File: src/rtl/shared_timer_arbiter.sv
// One prescaled countdown timer shared round-robin among N level requesters.
// Build option: define SHARED_TIMER_ABORT_EN to let the owner abort a run by dropping req.
module shared_timer_arbiter #(
    parameter int N        = 4,
    parameter int CW       = 16,
    parameter int PRESCALE = 100_000
) (
    input  logic            clk,
    input  logic            rstn,
    input  logic [N-1:0]    req,
    input  logic [N*CW-1:0] tc,
    output logic [N-1:0]    grant,
    output logic [N-1:0]    done,
    output logic            busy,
    output logic [CW-1:0]   remain
);

    localparam int IW = (N > 1) ? $clog2(N) : 1;
    localparam int PW = (PRESCALE > 1) ? $clog2(PRESCALE) : 1;
    localparam logic [PW-1:0] CNT_RELOAD = PW'(PRESCALE - 1);
    localparam logic [IW-1:0] LAST_IDX   = IW'(N - 1);

    typedef enum logic [1:0] {
        ST_IDLE = 2'd0,
        ST_RUN  = 2'd1,
        ST_DONE = 2'd2
    } state_t;

    state_t          state_q, state_d;
    logic [N-1:0]    grant_q, grant_d;
    logic [IW-1:0]   owner_q, owner_d;
    logic [IW-1:0]   ptr_q,   ptr_d;
    logic [CW-1:0]   q_q,     q_d;
    logic [PW-1:0]   cnt_q,   cnt_d;

    logic [CW-1:0]   tc_arr [N];
    logic            found;
    logic [IW-1:0]   sel;
    logic [IW-1:0]   cand;
    int              idx;
    logic [IW-1:0]   next_ptr;

    always_comb begin
        for (int i = 0; i < N; i++) begin
            tc_arr[i] = tc[i*CW +: CW];
        end
    end

    // Round-robin pick: first requester at or after ptr, wrapping.
    always_comb begin
        found = 1'b0;
        sel   = ptr_q;
        cand  = '0;
        idx   = 0;
        for (int k = 0; k < N; k++) begin
            idx  = (int'(ptr_q) + k) % N;
            cand = IW'(idx);
            if (!found && req[cand]) begin
                found = 1'b1;
                sel   = cand;
            end
        end
    end

    assign next_ptr = (owner_q == LAST_IDX) ? '0 : owner_q + IW'(1);

    always_comb begin
        state_d = state_q;
        grant_d = grant_q;
        owner_d = owner_q;
        ptr_d   = ptr_q;
        q_d     = q_q;
        cnt_d   = cnt_q;
        case (state_q)
            ST_IDLE: begin
                if (found) begin
                    grant_d      = '0;
                    grant_d[sel] = 1'b1;
                    owner_d      = sel;
                    q_d          = tc_arr[sel];
                    cnt_d        = CNT_RELOAD;
                    state_d      = (tc_arr[sel] == '0) ? ST_DONE : ST_RUN;
                end
            end
            ST_RUN: begin
`ifdef SHARED_TIMER_ABORT_EN
                if (!req[owner_q]) begin
                    state_d = ST_IDLE;
                    grant_d = '0;
                    ptr_d   = next_ptr;
                end else
`endif
                begin
                    // q is held on the final tick so it never passes below 1 in RUN.
                    if (q_q == CW'(1) && cnt_q == '0) begin
                        state_d = ST_DONE;
                    end else if (cnt_q != '0) begin
                        cnt_d = cnt_q - PW'(1);
                    end else begin
                        cnt_d = CNT_RELOAD;
                        q_d   = q_q - CW'(1);
                    end
                end
            end
            ST_DONE: begin
                grant_d = '0;
                ptr_d   = next_ptr;
                state_d = ST_IDLE;
            end
            default: begin
                state_d = ST_IDLE;
                grant_d = '0;
            end
        endcase
    end

    always_ff @(posedge clk or negedge rstn) begin
        if (!rstn) begin
            state_q <= ST_IDLE;
            grant_q <= '0;
            owner_q <= '0;
            ptr_q   <= '0;
            q_q     <= '0;
            cnt_q   <= '0;
        end else begin
            state_q <= state_d;
            grant_q <= grant_d;
            owner_q <= owner_d;
            ptr_q   <= ptr_d;
            q_q     <= q_d;
            cnt_q   <= cnt_d;
        end
    end

    assign grant  = grant_q;
    assign done   = (state_q == ST_DONE) ? grant_q : '0;
    assign busy   = (state_q != ST_IDLE);
    assign remain = (state_q == ST_RUN) ? q_q : '0;

endmodule

File: config.mk
export PLATFORM = ihp-sg13g2
export DESIGN_NAME = shared_timer_arbiter
export DESIGN_NICKNAME = d
export VERILOG_FILES = /design/src/rtl/shared_timer_arbiter.sv
export SDC_FILE = /design/constraint.sdc
export NUM_CORES = 1
export LEC_CHECK = 0
export BUFFER_PORTS_ARGS = -buffer_cell sg13g2_buf_4
export CORE_UTILIZATION = 55
export CTS_BUF_LIST = sg13g2_buf_8 sg13g2_buf_16
export CTS_CLUSTER_DIAMETER = 120
export DETAILED_ROUTE_END_ITERATION = 8
export PLACE_DENSITY = 0.82
export SETUP_SLACK_MARGIN = 0.3
export SKIP_LAST_GASP = 1
export SYNTH_ARGS = -nofsm -noshare
export SYNTH_HDL_FRONTEND = slang
export SYNTH_SLANG_ARGS = --single-unit
File: constraint.sdc
create_clock -name clk -period 1.9 [get_ports clk]
set_clock_uncertainty 0.15 [all_clocks]
set_input_delay 0.285 -clock clk [delete_from_list [all_inputs] [get_ports clk]]
set_output_delay 0.285 -clock clk [all_outputs]
set_load 0.01 [all_outputs]
==> qor.csv, run 1 <==
metric,value,unit
crit_path_start_kind,flip-flop,
yosysSeqAreaShare,35.7,%
min_period_over_period,94.9,%
cap_violations,0,
root_buffer,buf_8,
die_area,19200,um^2
dieWidth,139,um
start_util,56.0,%
clk_latency,170,ps
diodes,0,
via_per_inst,6.50,
gp_congestion,0.600,
drt_iter0_drc,407,
cts-htree-levels,3,
yosys_warnings,1,
max-vdd-ir-drop,6.18,mV
syn_to_final_growth,41.7,%
dp_hpwl,12500,um
grt-ovfl-total,0,
slew_viol_final,0,
drv_fanout,0,
leakage,212,nW
ant_nets,0,
tightest_slew,301,ps
arrival,1710,ps
hp-class,reg -> reg,
required,1810,ps
crit_type,reg -> reg,
drive_above_1_share,27.7,%
die_y,139,um
clockBufferDepth,2,
num_io_pins,95,
core,10500,um^2
post_dp_cell_area,7650,um^2
nWellTaps,0,
max_freq,555,MHz
num_vias,4045,
status,"complete, no violations",
fill_cells,438,
io_buffers,94,
clk_pin_slew,30,ps
timing.slew.headroom,88.0,%
power_density,648,nW/um^2
track_usage,11.1,%
grt_pass1_wl,24400,um
final_core_util,79.3,%
dr.pass1.iters,7,
wl_per_cell,25.4,um
hold_buffers,0,
antenna_found_initial,0,
cp_max_fo,8,
wl,15800,um
synthesis.area,5900,um^2
synth_ff_type,dfrbpq_1,
final_nets,689,
grt_max_degree,9,
setup_viol,0,
rsz0062_at_grt,yes,
period_minus_slack,1800,ps
multi_input_area,3420,um^2
ys_ff_latch,43,
syn_inst,439,
synth_nets,509,
end_kind,flip-flop,
row_count,27,
synth.distinct_cells,34,
drc_errors,0,
numCtsBuffers,9,
hold_viol_final,0,
clock_sinks,43,
postSynthAreaPerCell,13.4,um^2
seq_area,2110,um^2
cts_tree,done,
first_global_vias,3783,
design_area,8350,um^2
-- stage by stage --
| stage | setup WS [ps] | hold WS, ps | setup TNS, ps | std cells | power (mW) |
|---|---|---|---|---|---|
| floorplan | 140 | 121 | 0 | 439 | 3.45 |
| global placement | -15.5 | 135 | -15.5 | 576 | 4.34 |
| detailed placement | -33.7 | 137 | -54.1 | 576 | 4.42 |
| CTS | 105 | 145 | 0 | 607 | 5.18 |
| global route | 9.46 | 151 | 0 | 622 | 5.75 |
| finish | 97.0 | 143 | 0 | 622 | 5.41 |
-- final timing paths --
check,from,to,slack [ps],cells after the start
min reg2reg,cnt_q[16]$_DFFE_PN0P_,cnt_q[16]$_DFFE_PN0P_,140,2
min,cnt_q[16]$_DFFE_PN0P_,cnt_q[16]$_DFFE_PN0P_,140,2
min in group asynchronous,rstn,cnt_q[14]$_DFFE_PN0P_,170,1
max,ptr_q[1]$_DFFE_PN0P_,state_q[0]$_DFFE_PN0P_,100,11
max in group asynchronous,rstn,q_q[13]$_DFFE_PN0P_,1000,3
max reg2reg,ptr_q[1]$_DFFE_PN0P_,state_q[0]$_DFFE_PN0P_,100,11
-- metal layers --
layer,up-vias,GRT usage (%),routed length [um],part of all wire (%)
Metal1,1967,-,-,-
Metal5,-,0,51,0.32
Metal2,1858,30.1,8090,51
Metal3,208,16.0,6520,41
Metal4,12,0.0729,1160,7.3
-- synthesized netlist by cell type, types with 3 or more instances --
cell type,instances,area [um^2]
nor3_1,10,90.7
a21o_1,12,152
and2_1,16,145
and3_1,16,203
nor4_1,10,109
o21ai_1,74,671
inv_1,24,131
buf_4,3,43.5
nand4_1,21,229
nor2_1,35,254
nor2b_1,4,36.3
dfrbpq_1,43,2110
nand3_1,19,172
nand2_2,3,32.7
a221oi_1,16,232
buf_2,7,63.5
buf_1,26,189
nand2b_1,25,227
a22oi_1,7,75.9
nand2_1,23,167
a21oi_1,20,181
mux2_1,5,90.7
or2_1,4,36.3
-- cells in the final DEF (no fill, tap or decap), drive strengths merged --
cell | netlist | final
a21o | 12 | 12
a21oi | 21 | 21
a221oi | 16 | 16
a22oi | 7 | 7
and2 | 16 | 16
and3 | 16 | 16
and4 | 2 | 2
buf | 38 | 216
dfrbpq | 43 | 43
inv | 24 | 29
mux2 | 5 | 5
nand2 | 26 | 26
nand2b | 25 | 25
nand3 | 19 | 19
nand3b | 2 | 2
nand4 | 21 | 21
nor2 | 36 | 36
nor2b | 4 | 4
nor3 | 10 | 10
nor4 | 12 | 12
o21ai | 74 | 74
or2 | 4 | 4
or3 | 1 | 1
or4 | 3 | 3
xnor2 | 1 | 1
xor2 | 1 | 1
-- repair_timing --
item | 4_1_cts | 5_1_grt
gates resized for setup | 20 | 31
setup buffers | 17 | 15
pin swaps | 10 | 17
setup endpoints to repair | 36 | 40
-- cell type report --
cell class | instances | area share, %
timing repair buffer | 207 | 29.3
multi-input combinational | 334 | 41.0
inverter | 24 | 1.56
clock inverter | 5 | 0.326
clock buffer | 9 | 2.54
sequential | 43 | 25.3
-- sequential cells by signal, indices dropped and copies added, names as in the netlist --
signal   count
owner_q      2
cnt_q       17
grant        4
q_q         16
ptr_q        2
state_q      2
-- power by group --
| part | internal, mW | switching [mW] | total (mW) |
|---|---|---|---|
| Sequential | 1.66 | 0.194 | 1.85 |
| Clock | 0.356 | 0.248 | 0.605 |
| Combinational | 1.45 | 1.50 | 2.95 |
-- worst max-delay path, cell delays in order (launching register included) --
cell      delay [ps]
dfrbpq_2         220
or3_1            100
nand4_1          150
buf_8            140
buf_1             70
buf_2             90
and3_1            90
a221oi_1          90
nand2b_2         130
nand4_1           90
or4_1            240
a21o_1           120
-- kinds of logic (layout without fill, tap and decap cells) --
group	count (synthesis)	in the layout	synth area share, %
mux	5	5	1.54
flops	43	43	35.7
buf+inv	62	245	8.03
simple gates	197	197	31.7
xor+xnor	2	2	0.492
compound gates	130	130	22.5
Power figures use the tool's default switching activity.
==> run 2: changes to the inputs <==
--- a/config.mk
+++ b/config.mk
@@ -6,11 +6,11 @@
 export NUM_CORES = 1
 export LEC_CHECK = 0
 export BUFFER_PORTS_ARGS = -buffer_cell sg13g2_buf_4
-export CORE_UTILIZATION = 55
+export CORE_MARGIN = 20
+export CORE_UTILIZATION = 35
 export CTS_BUF_LIST = sg13g2_buf_8 sg13g2_buf_16
 export CTS_CLUSTER_DIAMETER = 120
 export DETAILED_ROUTE_END_ITERATION = 8
-export PLACE_DENSITY = 0.82
 export SETUP_SLACK_MARGIN = 0.3
 export SKIP_LAST_GASP = 1
 export SYNTH_ARGS = -nofsm -noshare
==> run 2 against run 1 <==
Against the previous run: worst hold slack improved by 6.6 ps; via count down 5.3%; first-iteration DRC count down 36%; cell area increased by 2.5%; sequential share of layout area decreased by 0.59 points; worst setup slack better by 52 ps; critical path depth fell by 1; largest cell class unchanged; largest power group unchanged.
==> qor.csv, run 2 (synthesis results as in run 1) <==
metric,value,unit
status,"complete, no violations",
cts_tree,done,
setup_viol,0,
cts-htree-levels,3,
timing.rr.start,ptr_q[0]$_DFFE_PN0P_,
num_io_pins,95,
core,16200,um^2
grt_max_degree,9,
largest_reg_flops,17,
worstHoldStart,cnt_q[16]$_DFFE_PN0P_,
internal_power,3.58,mW
clockBufferDepth,2,
die_y,170,um
drive_above_1_share,29.0,%
nWellTaps,0,
whs,150,ps
required,1810,ps
numCtsBuffers,9,
grt_pass1_wl,25600,um
dr.pass1.iters,4,
num_vias,3829,
cap_violations,0,
row_count,33,
largest_register,cnt_q,
crit_chain,nand2b_1 -> a21o_2 -> buf_8 -> buf_8 -> and3_1 -> a221oi_1 -> nand2b_1 -> nand4_1 -> or4_1 -> a21o_1,
final_nets,695,
arrival,1660,ps
multi_input_area,3450,um^2
hp-class,reg -> reg,
tns,0,ps
final_core_util,53.0,%
drc_errors,0,
sw_frac_of_total,35.4,%
fill_cells,955,
first_global_vias,3845,
ant_nets,0,
power_frac_seq,33.2,%
max-vdd-ir-drop,13.7,mV
antenna_found_initial,0,
clock_sinks,43,
rsz0062_at_grt,yes,
power_density,648,nW/um^2
grt-ovfl-total,0,
start_util,36.5,%
switchingPower,1.96,mW
max_freq,571,MHz
slew_viol_final,0,
clk_latency,180,ps
crit_start,ptr_q[0]$_DFFE_PN0P_,
crit_type,reg -> reg,
path_delay_family,simple AND/OR/NAND/NOR gates,
cp_max_fo,7,
io_buffers,94,
final_cell_mix,"buf_4, buf_1, o21ai_1",
track_usage,7.81,%
drt_iter0_drc,262,
wl_per_cell,26.2,um
hold_viol_final,0,
end_kind,flip-flop,
tightest_slew,335,ps
clk_pin_slew,30,ps
period_minus_slack,1750,ps
gp_congestion,0.554,
layout_commonest_cell,buf_4,
min_period_over_period,92.2,%
leakage,535,nW
timing.slew.headroom,86.6,%
critPathMaxStageDelay,240,ps
crit_path_start_kind,flip-flop,
root_buffer,buf_8,
via_per_inst,6.10,
p_comb_share,55.8,%
seq_area,2110,um^2
die_area,28800,um^2
clkPwrFrac,11.0,%
slowest_stage,or4_1,
dp_hpwl,13000,um
wl,16400,um
drv_fanout,0,
dieWidth,170,um
syn_to_final_growth,45.2,%
path_buf_inv,2,
diodes,0,
-- run 2: cell count changes in the layout (fill, tap and decap cells not counted), sizes merged --
cell  before  now
buf      216  222
-- run 2: path summary, 6_finish.rpt --
kind                       slack (ps)  cells after the start                endpoint
max                               150                     10  state_q[0]$_DFFE_PN0P_
min                               150                      2   cnt_q[16]$_DFFE_PN0P_
max reg2reg                       150                     10  state_q[0]$_DFFE_PN0P_
min reg2reg                       150                      2   cnt_q[16]$_DFFE_PN0P_
max in group asynchronous         940                      3     q_q[15]$_DFFE_PN0P_
min in group asynchronous         160                      1    cnt_q[2]$_DFFE_PN0P_
-- run 2: final cells by class --
class | count | share of cell area (%)
clock buffers | 9 | 2.48
multi-input cells | 334 | 40.3
flip-flops and latches | 43 | 24.7
clock inverters | 5 | 0.318
inverters | 24 | 1.53
repair buffers | 213 | 30.7
-- run 2: per-stage QoR --
stage,setup slack (ps),cell area [um^2],power (mW),instances
final,149,8560,5.55,628
after global routing,28.7,8560,5.89,628
after CTS,160,8300,5.35,621
after detailed placement,-59.2,7680,4.44,578
after global placement,18.7,7680,4.39,578
after floorplan,140,5990,3.45,439
-- run 2: worst reg2reg max path: stages, from the launching register on --
cell and delay (ps):
dfrbpq_2 190, nand2b_1 130, a21o_2 210, buf_8 110, buf_8 70, and3_1 70
a221oi_1 110, nand2b_1 120, nand4_1 110, or4_1 240, a21o_1 130
-- run 2: metal layers --
metal	share of wire (%)	GRT usage (%)	up-vias	wire length [um]
Metal5	0	0	-	0
Metal1	-	-	1981	-
Metal4	2.6	0	0	423
Metal2	58	21.4	1741	9480
Metal3	40	11.1	107	6530
-- run 2: power by group through the flow --
stage | logic, mW | clock network [mW] | registers [mW]
2_1_floorplan | 1.65 | 0 | 1.79
3_3_place_gp | 2.56 | 0 | 1.83
3_5_place_dp | 2.60 | 0 | 1.84
4_1_cts | 2.90 | 0.615 | 1.83
5_1_grt | 3.37 | 0.655 | 1.87
6_report | 3.09 | 0.608 | 1.84
-- run 2: timing repair --
item | in CTS | in global routing
endpoints found under the setup margin | 41 | 38
setup buffers | 29 | 7
endpoints found under the hold margin | 0 | 0
hold buffers | 0 | 0
pin swaps | 18 | 20
resized for setup | 31 | 31
==> run 3: changes to the inputs <==
--- a/config.mk
+++ b/config.mk
@@ -11,6 +11,7 @@
 export CTS_BUF_LIST = sg13g2_buf_8 sg13g2_buf_16
 export CTS_CLUSTER_DIAMETER = 120
 export DETAILED_ROUTE_END_ITERATION = 8
+export RECOVER_POWER = 100
 export SETUP_SLACK_MARGIN = 0.3
 export SKIP_LAST_GASP = 1
 export SYNTH_ARGS = -nofsm -noshare
==> run 3 against run 2 <==
Against the previous run: first-iteration DRC count is 1.1% lower; worst hold slack worse by 8.4 ps; register-to-register slack hardly changed; sequential share of layout area is 0.42 points higher; die area stayed put; non-clock buffer count stayed put; sequential power hardly changed; fmax is 1.2% lower; combinational power is 6% lower; sequential cell count stayed put; via count is 0.86% lower; largest power group unchanged; highest routed layer unchanged.
==> qor.csv, run 3 (synthesis results as in run 1) <==
metric,value,unit
via_per_inst,6.04,
num_vias,3796,
dpl_worst_slack,-59.2,ps
largest_reg_flops,17,
dp_hpwl,13000,um
arrival,1680,ps
reg2reg_depth,9,
cts-htree-levels,3,
diodes,0,
start_util,36.5,%
tns,0,ps
gp_congestion,0.554,
clk_latency,180,ps
r2r_slack,140,ps
leakage,534,nW
row_count,33,
nWellTaps,0,
ant_nets,0,
drc_errors,0,
worstHoldStart,grant[2]$_DFFE_PN0P_,
cp_max_fo,8,
sw_frac_of_total,35.9,%
holdPathStages,2,
min_period_over_period,93.2,%
wl_metal3,6580,um
hold_end,grant[2]$_DFFE_PN0P_,
drv_fanout,0,
p_comb_share,54.4,%
clkPwrFrac,11.4,%
fin_total_pwr,5.36,mW
setup_viol,0,
switchingPower,1.93,mW
wl_metal4,348,um
max-vdd-ir-drop,13.8,mV
clock_sinks,43,
numCtsBuffers,9,
worst_slack,129,ps
die_area,28800,um^2
clockBufferDepth,2,
drt-metal2-wl,9550,um
io_buffers,94,
fill_cells,980,
r2r-end,cnt_q[11]$_DFFE_PN0P_,
hold_buffers,0,
end_kind,flip-flop,
die_y,170,um
drive_above_1_share,22.6,%
final_nets,695,
num_io_pins,95,
track_usage,7.81,%
tightest_slew,332,ps
grt_pass1_wl,25600,um
final_core_util,52.1,%
hold_viol_final,0,
rsz0062_at_grt,yes,
largest_register,cnt_q,
timing.rr.start,cnt_q[1]$_DFFE_PN0P_,
final_cell_mix,"buf_1, buf_4, o21ai_1",
core,16200,um^2
first_global_vias,3845,
layout_commonest_cell,buf_1,
grt_max_degree,9,
power_frac_seq,34.2,%
required,1810,ps
wl_per_cell,26.2,um
crit_path_start_kind,input pin,
dieWidth,170,um
cts_tree,done,
max_freq,564,MHz
grt-ovfl-total,0,
wl,16500,um
clk_pin_slew,30,ps
period_minus_slack,1770,ps
syn_to_final_growth,42.7,%
dr.pass1.iters,4,
status,"complete, no violations",
post_dp_cell_area,7680,um^2
cap_violations,0,
slew_viol_final,0,
antenna_found_initial,0,
power_density,637,nW/um^2
internal_power,3.44,mW
design_area,8420,um^2
crit_type,in -> reg,
root_buffer,buf_8,
timing.slew.headroom,86.8,%
hp-class,reg -> reg,
drt_iter0_drc,259,
-- run 3: cell types whose count changed in the layout (fill, tap and decap cells not counted), sizes merged --
cell,previous run,this run
buf,222,205
dlygate4sd2,0,15
dlygate4sd1,0,2
-- run 3: worst max-delay path by stage --
stage                     slack, ps            startpoint  depth (start not counted)                      to
final                           130                req[3]                         11  state_q[0]$_DFFE_PN0P_
after global routing              9                req[3]                         11  state_q[0]$_DFFE_PN0P_
after CTS                       160  ptr_q[1]$_DFFE_PN0P_                         10  state_q[0]$_DFFE_PN0P_
after detailed placement        -60                req[2]                         12  state_q[0]$_DFFE_PN0P_
after global placement           20                req[2]                         10  state_q[0]$_DFFE_PN0P_
after floorplan                 140                req[3]                         11  state_q[0]$_DFFE_PN0P_
-- run 3: cell type report --
cell class                 instances  area [um^2]  share of cell area [%]
sequential                        43         2110                    25.1
clock buffer                       9          212                    2.52
timing repair buffer             213         2530                    30.1
clock inverter                     5         27.2                   0.323
multi-input combinational        334         3400                    40.4
inverter                          24          131                    1.55
-- run 3: power by group through the flow --
stage,clock [mW],sequential (mW),combinational (mW)
5_1_grt,0.655,1.87,3.19
2_1_floorplan,0,1.79,1.65
4_1_cts,0.615,1.83,2.90
3_5_place_dp,0,1.84,2.60
6_report,0.609,1.84,2.92
3_3_place_gp,0,1.83,2.56
-- run 3: metal layers --
metal	vias up	part of all wire [%]	GRT usage, %
Metal1	1983	-	-
Metal2	1738	58	21.4
Metal3	75	40	11.1
Metal4	0	2.1	0
Metal5	-	0	0
-- run 3: worst max-delay path: stages --
cell and delay (ps):
buf_1 90, nand3b_1 100, nand4_1 180, buf_8 140
buf_16 80, and3_1 70, a221oi_1 100, nand2b_2 140
nand4_1 100, or4_1 250, a21o_1 130
-- run 3: through the flow --
step | hold WS [ps] | std cells
after detailed placement | 141 | 578
after global placement | 137 | 578
final | 141 | 628
after CTS | 150 | 621
after global routing | 156 | 628
after floorplan | 121 | 439
-- run 3: what timing repair did --
item / CTS / global route
pin swaps: 18 / 20
setup endpoints to repair: 41 / 38
setup buffers: 29 / 7
gates resized for setup: 31 / 31
